==> src/rtl/fetch_pair_unit_if.sv <==
// fetch_pair_unit_if
// Instruction-memory read port between the fetch stage and the instruction memory.
//   imem_req_out    fetch -> mem   read request
//   imem_addr_out   fetch -> mem   pair address (fetch PC[8:1])
//   imem_gnt_in     mem -> fetch   request accepted this cycle
//   imem_rvalid_in  mem -> fetch   response valid, in request order
//   imem_rdata_in   mem -> fetch   [15:0] even word, [31:16] odd word
// The master modport is the fetch unit, the slave modport is the memory.
interface fetch_pair_unit_if;
   logic        imem_req_out;
   logic [7:0]  imem_addr_out;
   logic        imem_gnt_in;
   logic        imem_rvalid_in;
   logic [31:0] imem_rdata_in;

   modport master (
      output imem_req_out,
      output imem_addr_out,
      input  imem_gnt_in,
      input  imem_rvalid_in,
      input  imem_rdata_in
   );

   modport slave (
      input  imem_req_out,
      input  imem_addr_out,
      output imem_gnt_in,
      output imem_rvalid_in,
      output imem_rdata_in
   );
endinterface

==> src/rtl/fetch_pair_unit.sv <==
// fetch_pair_unit
// Fetch stage feeding the branch-generation unit (BGU). Prefetches 2x16-bit
// instruction pairs from even PCs, buffers them in a small FIFO and presents
// the head pair with its PC. A non-sequential PC from the BGU or a stage-3
// delayed-branch redirect flushes the FIFO and discards in-flight responses.
// Ports:
//   clk, rst          clock; asynchronous active-low reset
//   stall_in          hold the head pair (no consume)
//   pc_next_in        BGU next PC for the head pair
//   redirect_in       delayed-branch redirect, highest priority after reset
//   redirect_pc_in    redirect target (bit0 ignored)
//   imem              instruction-memory port (master side)
//   PC_out, p0_IR_out, p1_IR_out   head pair and its PC (0 when empty)
//   pair_valid_out    FIFO non-empty
//   fetch_next_out    head consumed this cycle
module fetch_pair_unit #(
   parameter int DEPTH = 2,
   parameter int CNT_W = 2
) (
   input  logic                     clk,
   input  logic                     rst,
   input  logic                     stall_in,
   input  logic [8:0]               pc_next_in,
   input  logic                     redirect_in,
   input  logic [8:0]               redirect_pc_in,
   fetch_pair_unit_if.master        imem,
   output logic [8:0]               PC_out,
   output logic [15:0]              p0_IR_out,
   output logic [15:0]              p1_IR_out,
   output logic                     pair_valid_out,
   output logic                     fetch_next_out
);
   localparam int PTR_W = (DEPTH > 1) ? $clog2(DEPTH) : 1;

   // Fetch PC is kept as a pair address; bit0 of every PC is implicitly 0.
   logic [7:0]        fpc_reg;
   logic [CNT_W-1:0]  count_reg;
   logic [CNT_W-1:0]  outst_reg;
   logic [CNT_W-1:0]  drop_reg;
   logic [PTR_W-1:0]  wr_ptr_reg;
   logic [PTR_W-1:0]  rd_ptr_reg;
   logic [PTR_W-1:0]  tag_wr_ptr_reg;
   logic [PTR_W-1:0]  tag_rd_ptr_reg;

   logic [7:0]        pc_mem  [DEPTH];
   logic [31:0]       ir_mem  [DEPTH];
   logic [7:0]        tag_mem [DEPTH];

   logic [8:0]        head_pc;
   logic [8:0]        seq_pc;
   logic              mismatch;
   logic              flush;
   logic [7:0]        flush_addr;
   logic [CNT_W:0]    occupancy;
   logic              req;
   logic              grant;
   logic              push;
   logic              pop;
   logic              unused_bits;

   assign unused_bits    = redirect_pc_in[0];

   assign pair_valid_out = (count_reg != '0);
   assign head_pc        = {pc_mem[rd_ptr_reg], 1'b0};
   assign seq_pc         = head_pc + 9'd2;

   assign PC_out         = pair_valid_out ? head_pc : 9'd0;
   assign p0_IR_out      = pair_valid_out ? ir_mem[rd_ptr_reg][15:0]  : 16'd0;
   assign p1_IR_out      = pair_valid_out ? ir_mem[rd_ptr_reg][31:16] : 16'd0;

   assign fetch_next_out = pair_valid_out & ~stall_in & ~redirect_in;
   assign mismatch       = fetch_next_out & (pc_next_in != seq_pc);
   assign flush          = redirect_in | mismatch;
   assign flush_addr     = redirect_in ? redirect_pc_in[8:1] : pc_next_in[8:1];

   // Cap counts both in-flight and buffered pairs so a response always has a slot.
   assign occupancy      = {1'b0, outst_reg} + {1'b0, count_reg};
   // Gating with rst keeps req low while reset is held; the first request
   // goes out in the first cycle after release.
   assign req            = rst & ~flush & (occupancy < (CNT_W+1)'(DEPTH));
   assign grant          = req & imem.imem_gnt_in;

   assign imem.imem_req_out  = req;
   assign imem.imem_addr_out = fpc_reg;

   // A response arriving in a flush cycle is stale as well, hence ~flush.
   assign push           = imem.imem_rvalid_in & (drop_reg == '0) & ~flush;
   assign pop            = fetch_next_out & ~mismatch;

   always_ff @(posedge clk or negedge rst) begin
      if (!rst) begin
         fpc_reg        <= '0;
         count_reg      <= '0;
         outst_reg      <= '0;
         drop_reg       <= '0;
         wr_ptr_reg     <= '0;
         rd_ptr_reg     <= '0;
         tag_wr_ptr_reg <= '0;
         tag_rd_ptr_reg <= '0;
      end else begin
         // Granted requests always return, so the tag FIFO survives a flush
         // and is drained by the dropped responses too.
         if (grant) begin
            tag_wr_ptr_reg <= tag_wr_ptr_reg + PTR_W'(1);
         end
         if (imem.imem_rvalid_in) begin
            tag_rd_ptr_reg <= tag_rd_ptr_reg + PTR_W'(1);
         end
         outst_reg <= outst_reg + CNT_W'(grant) - CNT_W'(imem.imem_rvalid_in);

         if (flush) begin
            fpc_reg    <= flush_addr;
            count_reg  <= '0;
            wr_ptr_reg <= '0;
            rd_ptr_reg <= '0;
            // Everything still in flight after this cycle belongs to the old stream.
            drop_reg   <= outst_reg - CNT_W'(imem.imem_rvalid_in);
         end else begin
            if (grant) begin
               fpc_reg <= fpc_reg + 8'd1;
            end
            if (imem.imem_rvalid_in && (drop_reg != '0)) begin
               drop_reg <= drop_reg - CNT_W'(1);
            end
            if (push) begin
               wr_ptr_reg <= wr_ptr_reg + PTR_W'(1);
            end
            if (pop) begin
               rd_ptr_reg <= rd_ptr_reg + PTR_W'(1);
            end
            count_reg <= count_reg + CNT_W'(push) - CNT_W'(pop);
         end
      end
   end

   // Storage needs no reset: the head outputs are masked while the FIFO is empty.
   always_ff @(posedge clk) begin
      if (grant) begin
         tag_mem[tag_wr_ptr_reg] <= fpc_reg;
      end
      if (push) begin
         pc_mem[wr_ptr_reg] <= tag_mem[tag_rd_ptr_reg];
         ir_mem[wr_ptr_reg] <= imem.imem_rdata_in;
      end
   end
endmodule

==> src/flat_wrapper.sv <==
// flat-port wrapper written by rule: the top's interface ports become plain ports
module fetch_pair_unit_flat 
#(
   parameter int DEPTH = 2,
   parameter int CNT_W = 2
)
  (clk, rst, stall_in, pc_next_in, redirect_in, redirect_pc_in, PC_out, p0_IR_out, p1_IR_out, pair_valid_out, fetch_next_out, imem_imem_req_out, imem_imem_addr_out, imem_imem_gnt_in, imem_imem_rvalid_in, imem_imem_rdata_in);
  fetch_pair_unit_if imem_i ();
  input  logic clk;
  input  logic rst;
  input  logic stall_in;
  input  logic [8:0] pc_next_in;
  input  logic redirect_in;
  input  logic [8:0] redirect_pc_in;
  output logic [8:0] PC_out;
  output logic [15:0] p0_IR_out;
  output logic [15:0] p1_IR_out;
  output logic pair_valid_out;
  output logic fetch_next_out;
  output wire logic [$bits(imem_i.imem_req_out)-1:0] imem_imem_req_out;
  output wire logic [$bits(imem_i.imem_addr_out)-1:0] imem_imem_addr_out;
  input wire logic [$bits(imem_i.imem_gnt_in)-1:0] imem_imem_gnt_in;
  input wire logic [$bits(imem_i.imem_rvalid_in)-1:0] imem_imem_rvalid_in;
  input wire logic [$bits(imem_i.imem_rdata_in)-1:0] imem_imem_rdata_in;
  assign imem_imem_req_out = imem_i.imem_req_out;
  assign imem_imem_addr_out = imem_i.imem_addr_out;
  assign imem_i.imem_gnt_in = imem_imem_gnt_in;
  assign imem_i.imem_rvalid_in = imem_imem_rvalid_in;
  assign imem_i.imem_rdata_in = imem_imem_rdata_in;
  fetch_pair_unit #(.DEPTH(DEPTH), .CNT_W(CNT_W)) u_core (.clk(clk), .rst(rst), .stall_in(stall_in), .pc_next_in(pc_next_in), .redirect_in(redirect_in), .redirect_pc_in(redirect_pc_in), .imem(imem_i), .PC_out(PC_out), .p0_IR_out(p0_IR_out), .p1_IR_out(p1_IR_out), .pair_valid_out(pair_valid_out), .fetch_next_out(fetch_next_out));
endmodule
==> config.mk <==
export PLATFORM = asap7
export DESIGN_NAME = fetch_pair_unit_flat
export DESIGN_NICKNAME = d
export VERILOG_FILES = /design/src/rtl/fetch_pair_unit_if.sv /design/src/rtl/fetch_pair_unit.sv /design/src/flat_wrapper.sv
export SDC_FILE = /design/constraint.sdc
export NUM_CORES = 1
export LEC_CHECK = 0
export BUFFER_PORTS_ARGS = -buffer_cell BUFx4_ASAP7_75t_R
export CAP_MARGIN = 20
export CORE_MARGIN = 2
export CORE_UTILIZATION = 40
export CORNER = TC
export CTS_BUF_LIST = BUFx8_ASAP7_75t_R
export CTS_CLUSTER_SIZE = 25
export DETAILED_ROUTE_END_ITERATION = 8
export GPL_ROUTABILITY_DRIVEN = 0
export GPL_TIMING_DRIVEN = 1
export PLACE_DENSITY = 0.62
export SYNTH_ARGS = -nofsm -noshare
export SYNTH_HDL_FRONTEND = slang
export SYNTH_SLANG_ARGS = --single-unit
export TNS_END_PERCENT = 10
==> constraint.sdc <==
# times in ps, capacitances in fF
create_clock -name clk -period 430 [get_ports clk]
set_clock_uncertainty 20 [all_clocks]
set_input_delay 0 -clock clk [delete_from_list [all_inputs] [get_ports clk]]
set_output_delay 0 -clock clk [all_outputs]
set_load 2 [all_outputs]
==> results of run 1 <==
-- how the worst max path moves through the flow --
stage	endpoint	slack, ps	cells past startpoint
floorplan	u_core.ir_mem[0][10]$_DFFE_PP_	-3	12
global placement	u_core.tag_mem[1][2]$_DFFE_PP_	-13	9
detailed placement	u_core.tag_mem[1][5]$_DFFE_PP_	-21	9
CTS	imem_imem_req_out	-9	10
global route	u_core.ir_mem[0][27]$_DFFE_PP_	-19	12
finish	u_core.ir_mem[0][26]$_DFFE_PP_	-9	12
-- timing repair --
| item | CTS | global route |
|---|---|---|
| resized for setup | 12 | 19 |
| hold buffers | 168 | 0 |
| setup buffers | 4 | 0 |
| endpoints found under the setup margin | 101 | 109 |
| gates cloned | 1 | 4 |
| pin swaps | 3 | 6 |
| endpoints found under the hold margin | 96 | 0 |
-- kinds of logic (layout without fill, tap and decap cells) --
family                   after synthesis  count (layout)
AO/OA/AOI/OAI                        196             196
other                                  2              19
buffers and inverters                101             409
AND/OR/NAND/NOR                      205             205
flip-flops                           114             114
XOR/XNOR                              21              21
adder cells (fa/ha/maj)                1               1
-- power breakdown --
group | leakage [uW] | switching [uW] | internal (uW)
Combinational | 0.0741 | 318 | 465
Sequential | 0.0250 | 128 | 582
Clock | 0.00576 | 135 | 162
Total | 0.105 | 581 | 1210
-- synthesized netlist by cell type, types with 2 or more instances --
master       instances
OR3x1               14
BUFx6f               8
DFFASRHQNx1         18
OA211x2             35
OA21x2              25
XOR2x2               6
OR2x2                4
AOI21x1              8
BUFx4f               3
OA22x2               2
OAI21x1              4
XNOR2x2             15
DFFHQNx1            96
OR4x1                7
BUFx2               24
AND2x2              31
AO21x1             115
NAND2x1             45
INVx1               60
AND3x1              14
BUFx3                2
BUFx12f              3
NOR2x1              89
-- cell type report --
type	count	area (um2)	share of cell area (%)
multi-input combinational	423	41.92	36.17
sequential	114	34.82	30.05
timing repair buffer	316	28.20	24.33
clock buffer	19	3.324	2.869
tap	104	3.033	2.617
inverter	61	2.683	2.315
clock inverter	13	1.079	0.9311
tie	19	0.8311	0.7172
-- metal layers --
metal  GRT usage, %  vias up  share of wire (%)
M5            1.727        3                2.5
M6                0        2               0.19
M7                0        -               0.15
M2            16.04     3587                 40
M4            3.428       61                 11
M1                -     2718                  -
M3            13.69      361                 46
-- worst max-delay path: cells and delay by family (launching register included) --
kind,cells,cell delay (ps)
compound gates,6,178
buf+inv,3,76
flops,1,60
simple gates,3,75
-- metrics by stage --
| step | setup WS, ps | setup TNS (ps) | instance area (um2) | instances | hold WS (ps) |
|---|---|---|---|---|---|
| after floorplan | -3.370 | -121.2 | 83.67 | 657 | -41.16 |
| after global placement | -13.25 | -862.1 | 96.64 | 860 | -10.00 |
| after detailed placement | -20.58 | -1499 | 96.64 | 860 | -9.631 |
| after CTS | -8.938 | -47.41 | 114.2 | 1065 | 7.526 |
| after global routing | -18.57 | -798.9 | 115.9 | 1069 | 8.640 |
| final | -8.629 | -103.3 | 115.9 | 1069 | 10.62 |
==> results.toml, run 1 <==
[cts]
root_buffer = "BUFx8"
clock_latency_ps = 63
cts_max_level = 4
cts_tree = "done"
cts_made_buffers = 17
cts.sinks = 114
cts.path.max_buffers = 2
path_clk_slew_ps = 15

[flow_run]
max_cap_violations = 0

[yosys]
synth-seq-area-share_pct = 41.99
yosys.area_share.simple_pct = 21.84
synth_compound_area_share_pct = 23.51
synth_comb_area_leader = "compound AO/OA/AOI/OAI gates"
ys_ff_latch = 114
synth_xor_xnor_area_share_pct = 4.062
synth_area_leader_cell = "DFFHQNx1"
ys.flop_type = "DFFHQNx1"
synthTopCellsByArea = "DFFHQNx1 (34%), AO21x1 (12%), NOR2x1 (9.4%), DFFASRHQNx1 (8.2%), OA211x2 (4.9%)"
syn_avg_cell_area_um2 = 0.1296
netlist.area_leader.share_pct = 33.76
synth_cells = 640
synth-async-reset-ratio_pct = 15.79
ys_types = 35
syn_area_um2 = 82.92
synthAdderAreaFrac_pct = 0.1583
yosysWarningCount = 1

[final_layout]
top_regs = "u_core.ir_mem x64, u_core.pc_mem x16, u_core.tag_mem x16"
area_growth_pct = 39.76
fillers = 999
largest-register = "u_core.ir_mem"
finalNetCount = 1008
antenna_cells = 0
final_cell_mix = "BUFx2 (168), AO21x1 (112), BUFx4 (104)"
largest_register_ffs = 64
layout_commonest_cell = "BUFx2"
drive_gt1_share_pct = 49.84
final_util_pct = 57.68

[sta]
finalSetupViolCount = 28
finalCritPeriodShare_pct = 102.0
max_freq_mhz = 2280
rsz0062_at_grt = "yes"
min_period_ps = 438.6
hold_viol_final = 0
layout_setup_ws_ps = -8.629
final_max_slew_viol_count = 0
slew_headroom_pct = 36.86
worst_pin_slew_ps = 202.0

[worst_setup_path]
critical_path_class = "flip-flop to flip-flop"
critPathLaunchType = "flip-flop"
crit_chain = "BUFx6f, AND2x2, AO21x2, BUFx3, AO21x1, OA211x2, OA22x2, AO32x2, AND3x4, BUFx12f, NOR2x1, AO21x1"
critPathMaxStageDelay_ps = 60
r2r_start = "u_core.rd_ptr_reg$_DFFE_PN0P_"
worst_ep_required_time_ps = 458
cp-end-kind = "flip-flop"
r2r_end = "u_core.ir_mem[0][26]$_DFFE_PP_"
reg2reg_slack_ps = -9
r2r_cells = 12
worstPathArrival_ps = 467
path_common_cell = "AO21x1"
cp_max_fo = 36
critPathLaunch = "u_core.rd_ptr_reg$_DFFE_PN0P_"
crit_slowest_cell = "DFFASRHQNx1"

[floorplan]
coreArea_um2 = 200.9
die_w_um = 18.40
initial_core_util_pct = 41.27
die-height_um = 18.40
io_pins = 108
rows = 52
dieArea_um2 = 338.5

[route]
drc = 0
wl_um = 2052
dr_wl_m4_um = 222
drt_first_pass_iters = 4
wl_per_cell_um = 1.920
avgViaCountPerCell = 6.297
wl_m2_um = 814
via_count = 6732
drtIter0Drc = 178
antenna_left = 0
m3WireLength_um = 954

[global_routing]
grt_overflow_total = 0
grt_pass1_vias = 6424
grt_util_all_layers_pct = 7.146
grt_first_pass_wirelength_um = 3178
grt_max_degree = 55

[hold_path]
whs_endpoint = "u_core.outst_reg[1]$_DFF_PN0_"
hp-class = "primary input to flip-flop"
holdPathStages = 5
worstHoldStart = "redirect_in"

[power]
peakVddDrop_v = 0.003860
p_total_uw = 1790
leakage_uw = 0.1049
powerDensity_nw_per_um2 = 15450

[status]
violations = "setup timing"
status = "complete, but fails checks"

[placement]
place_hpwl_um = 1340
port_buffers = 105
(Power assumes the default switching activity.)
==> run 2, diff against run 1 <==
- CORE_MARGIN: 2 -> 1
- CORE_UTILIZATION: 40 -> 63
- PLACE_DENSITY: 0.62 -> 0.87
- clock period: 430 -> 555 ps (I/O delays scaled with it)
==> results.toml, run 2 (same netlist as run 1, synthesis figures left out) <==
[status]
status = "finished, final reports clean"

[sta]
worst_pin_slew_ps = 204.4
min_period_ps = 532.2
hold_viol_final = 0
finalSetupViolCount = 0
slew_headroom_pct = 36.11
final_max_slew_viol_count = 0
setup_tns_ps = 0
finalCritPeriodShare_pct = 95.89
max_freq_mhz = 1879
layout_setup_ws_ps = 22.81
rsz0062_at_grt = "no"

[final_layout]
drive_gt1_share_pct = 47.95
largest_register_ffs = 64
largest-register = "u_core.ir_mem"
stdcell_count = 1037
fillers = 453
antenna_cells = 0
finalNetCount = 996
final_cell_mix = "BUFx2 (192), AO21x1 (115), BUFx4 (106)"
layout_commonest_cell = "BUFx2"
multi_input_area_um2 = 41.10
regArea_um2 = 34.82
top_regs = "u_core.ir_mem x64, u_core.pc_mem x16, u_core.tag_mem x16"
area_growth_pct = 34.64
stdcell_area_um2 = 111.6

[global_routing]
use_m2_pct = 26.63
use_m3_pct = 28.14
grt_first_pass_wirelength_um = 3047
busiest_layer = "M3"
grt_pass1_vias = 6498
use_m4_pct = 4.681
grt_util_all_layers_pct = 13.07
grt_max_degree = 61
grt_overflow_total = 0

[placement]
port_buffers = 105
dpl_cell_area_um2 = 93.24
place_hpwl_um = 1098
dpl_worst_slack_ps = 26.31
placedCellCount = 812

[worst_setup_path]
cp-end-kind = "flip-flop"
crit_chain = "BUFx6f, AND2x2, AO21x1, OR4x1, OR3x1, AOI221x1, AO32x1, AND3x1, BUFx3, NOR2x1, AO21x1, BUFx2"
worstPathArrival_ps = 570
worst_ep_required_time_ps = 593
critPathMaxStageDelay_ps = 68
critical_path_class = "flip-flop to flip-flop"
cp_max_fo = 32
path_common_cell = "AO21x1"
reg2reg_slack_ps = 23
critPathLaunchType = "flip-flop"
crit_slowest_cell = "DFFASRHQNx1"

[power]
combPwrFrac_pct = 43.9
peakVddDrop_v = 0.004820
seq_power_share_pct = 39.9
powerDensity_nw_per_um2 = 12360
switching_share_pct = 33.31
internal-power_uw = 919.9
p_sw_uw = 459.5
leakage_uw = 0.09606
clockPowerShare_pct = 16.2

[route]
drt_first_pass_iters = 4
wl_um = 1997
drc = 0
antenna_left = 0
avgViaCountPerCell = 6.655
via_count = 6901
drtIter0Drc = 114
wl_per_cell_um = 1.926

[floorplan]
io_pins = 108
die_w_um = 13.47
initial_core_util_pct = 64.17
coreArea_um2 = 129.2
die-height_um = 13.47
rows = 42
dieArea_um2 = 181.5

[cts]
cts.sinks = 114
cts_max_level = 4
clock_latency_ps = 62
path_clk_slew_ps = 14
root_buffer = "BUFx8"
cts_made_buffers = 17
cts.path.max_buffers = 2
cts_tree = "done"

[hold_path]
hp-class = "primary input to flip-flop"

[flow_run]
max_cap_violations = 0
run 2: changes by cell type in the layout (fill, tap and decap cells not counted), moves of 5 or more:
| cell | delta |
|---|---|
| BUFx3 | -29 |
| NOR2x2 | -5 |
| NOR2x1 | +5 |
| BUFx2 | +24 |
run 2: power by group through the flow:
stage                     registers [uW]  clock network, uW  logic, uW
after floorplan                      536                  0        456
after global placement               552                  0        515
after detailed placement             555                  0        525
after CTS                            548                223        584
after global routing                 558                231        630
final                                551                224        605
run 2: area by class of cell:
| class | count | share of cell area, % |
|---|---|---|
| multi-input cells | 423 | 36.82 |
| flip-flops and latches | 114 | 31.19 |
| repair buffers | 304 | 22.85 |
| clock buffers | 18 | 2.821 |
| inverters | 61 | 2.403 |
| well taps | 84 | 2.194 |
| clock inverters | 14 | 0.9795 |
| tie cells | 19 | 0.7444 |
run 2: worst paths after layout:
| kind | start | to | depth (start not counted) |
|---|---|---|---|
| worst max-delay path | u_core.rd_ptr_reg$_DFFE_PN0P_ | u_core.ir_mem[0][13]$_DFFE_PP_ | 12 |
| worst min-delay path | stall_in | u_core.rd_ptr_reg$_DFFE_PN0P_ | 4 |
| worst max register to register | u_core.rd_ptr_reg$_DFFE_PN0P_ | u_core.ir_mem[0][13]$_DFFE_PP_ | 12 |
| max in group asynchronous | rst | u_core.outst_reg[1]$_DFF_PN0_ | 6 |
| worst min register to register | u_core.tag_mem[0][6]$_DFFE_PP_ | u_core.tag_mem[0][6]$_DFFE_PP_ | 1 |
| min in group asynchronous | rst | u_core.imem.imem_addr_out[4]$_DFFE_PN0P_ | 6 |
run 2: per-stage QoR:
stage          hold WS, ps  util (%)  total power (uW)
2_1_floorplan       -41.16         -             991.8
3_3_place_gp        -10.99     72.16              1067
3_5_place_dp        -10.76     72.16              1080
4_1_cts             -30.96     85.15              1356
5_1_grt             0.4345     86.40              1420
6_report             1.885     86.40              1380
run 2: what timing repair did:
item / 4_1_cts / 5_1_grt
endpoints found under the hold margin: 95 / 12
hold buffers: 172 / 20
setup endpoints to repair: 0 / 29
gates resized for setup: 0 / 1
setup buffers: 0 / 1
run 2: routing by layer:
| layer | vias up | wire length (um) |
|---|---|---|
| M6 | 0 | 0 |
| M4 | 74 | 234 |
| M1 | 2694 | - |
| M5 | 0 | 67 |
| M3 | 499 | 1059 |
| M2 | 3634 | 636 |
| M7 | - | 0 |
run 2: critical path: cells and delay by family, from the launching register on:
| kind | cells | cell delay (ps) |
|---|---|---|
| AOI/OAI and AO/OA | 4 | 139 |
| buffers and inverters | 3 | 106 |
| DFF | 1 | 68 |
| and+or+nand+nor | 5 | 181 |
==> run 3, diff against run 2 <==
- CORE_MARGIN: 1 -> 2
==> results.toml, run 3 (same netlist as run 1, synthesis figures left out) <==
[status]
status = "finished, final reports clean"

[cts]
cts.sinks = 114
root_buffer = "BUFx8"
path_clk_slew_ps = 13
cts_max_level = 4
cts_repair_resize_count = 0
cts.path.max_buffers = 2
cts_made_buffers = 17
cts_tree = "done"
clock_latency_ps = 63

[global_routing]
grt_max_degree = 79
grt_first_pass_wirelength_um = 3361
grt_util_all_layers_pct = 10.74
grt_overflow_total = 0
grt_pass1_vias = 6682

[final_layout]
stdcell_area_um2 = 110.7
fillers = 452
drive_gt1_share_pct = 46.76
top_regs = "u_core.ir_mem x64, u_core.pc_mem x16, u_core.tag_mem x16"
layout_commonest_cell = "BUFx2"
area_growth_pct = 33.53
largest-register = "u_core.ir_mem"
finalNetCount = 984
antenna_cells = 0
largest_register_ffs = 64
final_cell_mix = "BUFx2 (179), AO21x1 (115), BUFx4 (105)"

[worst_setup_path]
critPathLaunchType = "flip-flop"
r2r_end = "u_core.ir_mem[1][28]$_DFFE_PP_"
worstPathArrival_ps = 567
cp_max_fo = 32
crit_chain = "BUFx3, AND2x2, AO21x1, OR2x2, OR3x1, AOI221x1, AO32x1, AND3x1, BUFx3, NOR2x1, AO21x1, BUFx2"
cp-end-kind = "flip-flop"
critical-path-top-delay-family = "simple AND/OR/NAND/NOR gates"
path_buf_inv = 3
r2r_start = "u_core.rd_ptr_reg$_DFFE_PN0P_"
reg2reg_slack_ps = 24
critPathLaunch = "u_core.rd_ptr_reg$_DFFE_PN0P_"
critical_path_class = "flip-flop to flip-flop"
crit_slowest_cell = "DFFASRHQNx1"
r2r_cells = 12
critPathMaxStageDelay_ps = 73
worst_ep_required_time_ps = 592

[floorplan]
die_w_um = 15.47
rows = 41
io_pins = 108
coreArea_um2 = 126.1
dieArea_um2 = 239.4
initial_core_util_pct = 65.74
die-height_um = 15.47

[sta]
worst_pin_slew_ps = 196.8
max_freq_mhz = 1885
setup_tns_ps = 0
min_period_ps = 530.6
finalSetupViolCount = 0
final_max_slew_viol_count = 0
slew_headroom_pct = 38.49
rsz0062_at_grt = "no"
hold_viol_final = 0
finalCritPeriodShare_pct = 95.61

[power]
leakage_uw = 0.09522
combPwrFrac_pct = 43.8
clockPowerShare_pct = 16.3
switching_share_pct = 32.78
p_sw_uw = 454.2
powerDensity_nw_per_um2 = 12510
peakVddDrop_v = 0.004506
seq_power_share_pct = 39.9
internal-power_uw = 931.3

[hold_path]
whs_endpoint = "u_core.ir_mem[0][25]$_DFFE_PP_"
hp-class = "primary input to flip-flop"
worstHoldStart = "imem_imem_rdata_in[25]"
holdPathStages = 5

[placement]
port_buffers = 105
place_hpwl_um = 1231
dpl_cell_area_um2 = 93.33

[route]
avgViaCountPerCell = 6.890
via_count = 7048
antenna_left = 0
wl_per_cell_um = 2.152
drc = 0
drtIter0Drc = 190
drt_first_pass_iters = 3
wl_um = 2201

[flow_run]
max_cap_violations = 0
run 3: metrics by stage:
step | total power [uW] | util (%) | cells | setup WS (ps) | hold WS (ps)
2_1_floorplan | 991.8 | - | 657 | 119.7 | -41.16
4_1_cts | 1362 | 87.19 | 1013 | 8.618 | -17.71
3_5_place_dp | 1084 | 73.99 | 811 | 26.76 | -10.61
5_1_grt | 1425 | 87.78 | 1023 | 12.50 | 0.1076
3_3_place_gp | 1071 | 73.99 | 811 | 36.98 | -10.83
6_report | 1386 | 87.78 | 1023 | 24.39 | 1.106
run 3: layout make-up:
type                       instances  area [um2]  share of cell area [%]
inverter                          61       2.683                   2.423
sequential                       114       34.82                   31.45
tie                               19      0.8311                  0.7506
multi-input combinational        423       41.10                   37.12
timing repair buffer             292       24.64                   22.25
clock inverter                    11      0.5832                  0.5267
clock buffer                      21       3.674                   3.318
tap                               82       2.391                   2.160
run 3: metal layers:
metal / global-route usage (%) / wire [um] / up-vias
M7: 0 / 0 / -
M6: 0 / 1 / 0
M5: 3.324 / 90 / 4
M4: 4.407 / 280 / 93
M3: 23.26 / 1151 / 585
M2: 21.10 / 677 / 3696
M1: - / - / 2670
run 3: power groups by stage:
stage / sequential [uW] / clock, uW / combinational (uW)
after global routing: 560 / 235 / 631
final: 553 / 226 / 606
after CTS: 549 / 225 / 588
after detailed placement: 556 / 0 / 528
after floorplan: 536 / 0 / 456
after global placement: 552 / 0 / 519
run 3: repair_timing:
action,4_1_cts,5_1_grt
endpoints found under the hold margin,96,5
setup buffers,0,1
endpoints found under the setup margin,0,31
hold buffers,170,9
run 3: how the worst max path moves through the flow:
stage | cells after the start | endpoint | slack [ps]
6_report | 12 | u_core.ir_mem[1][28]$_DFFE_PP_ | 24
5_1_grt | 12 | u_core.ir_mem[1][8]$_DFFE_PP_ | 13
4_1_cts | 12 | u_core.ir_mem[1][28]$_DFFE_PP_ | 9
3_5_place_dp | 10 | u_core.ir_mem[1][17]$_DFFE_PP_ | 27
3_3_place_gp | 10 | u_core.ir_mem[1][17]$_DFFE_PP_ | 37
2_1_floorplan | 13 | u_core.ir_mem[0][0]$_DFFE_PP_ | 120
run 3: worst min-delay path, cell delays in order:
cell	delay [ps]
BUFx2	15
BUFx2	17
BUFx4	24
BUFx2	19
AO21x1	20
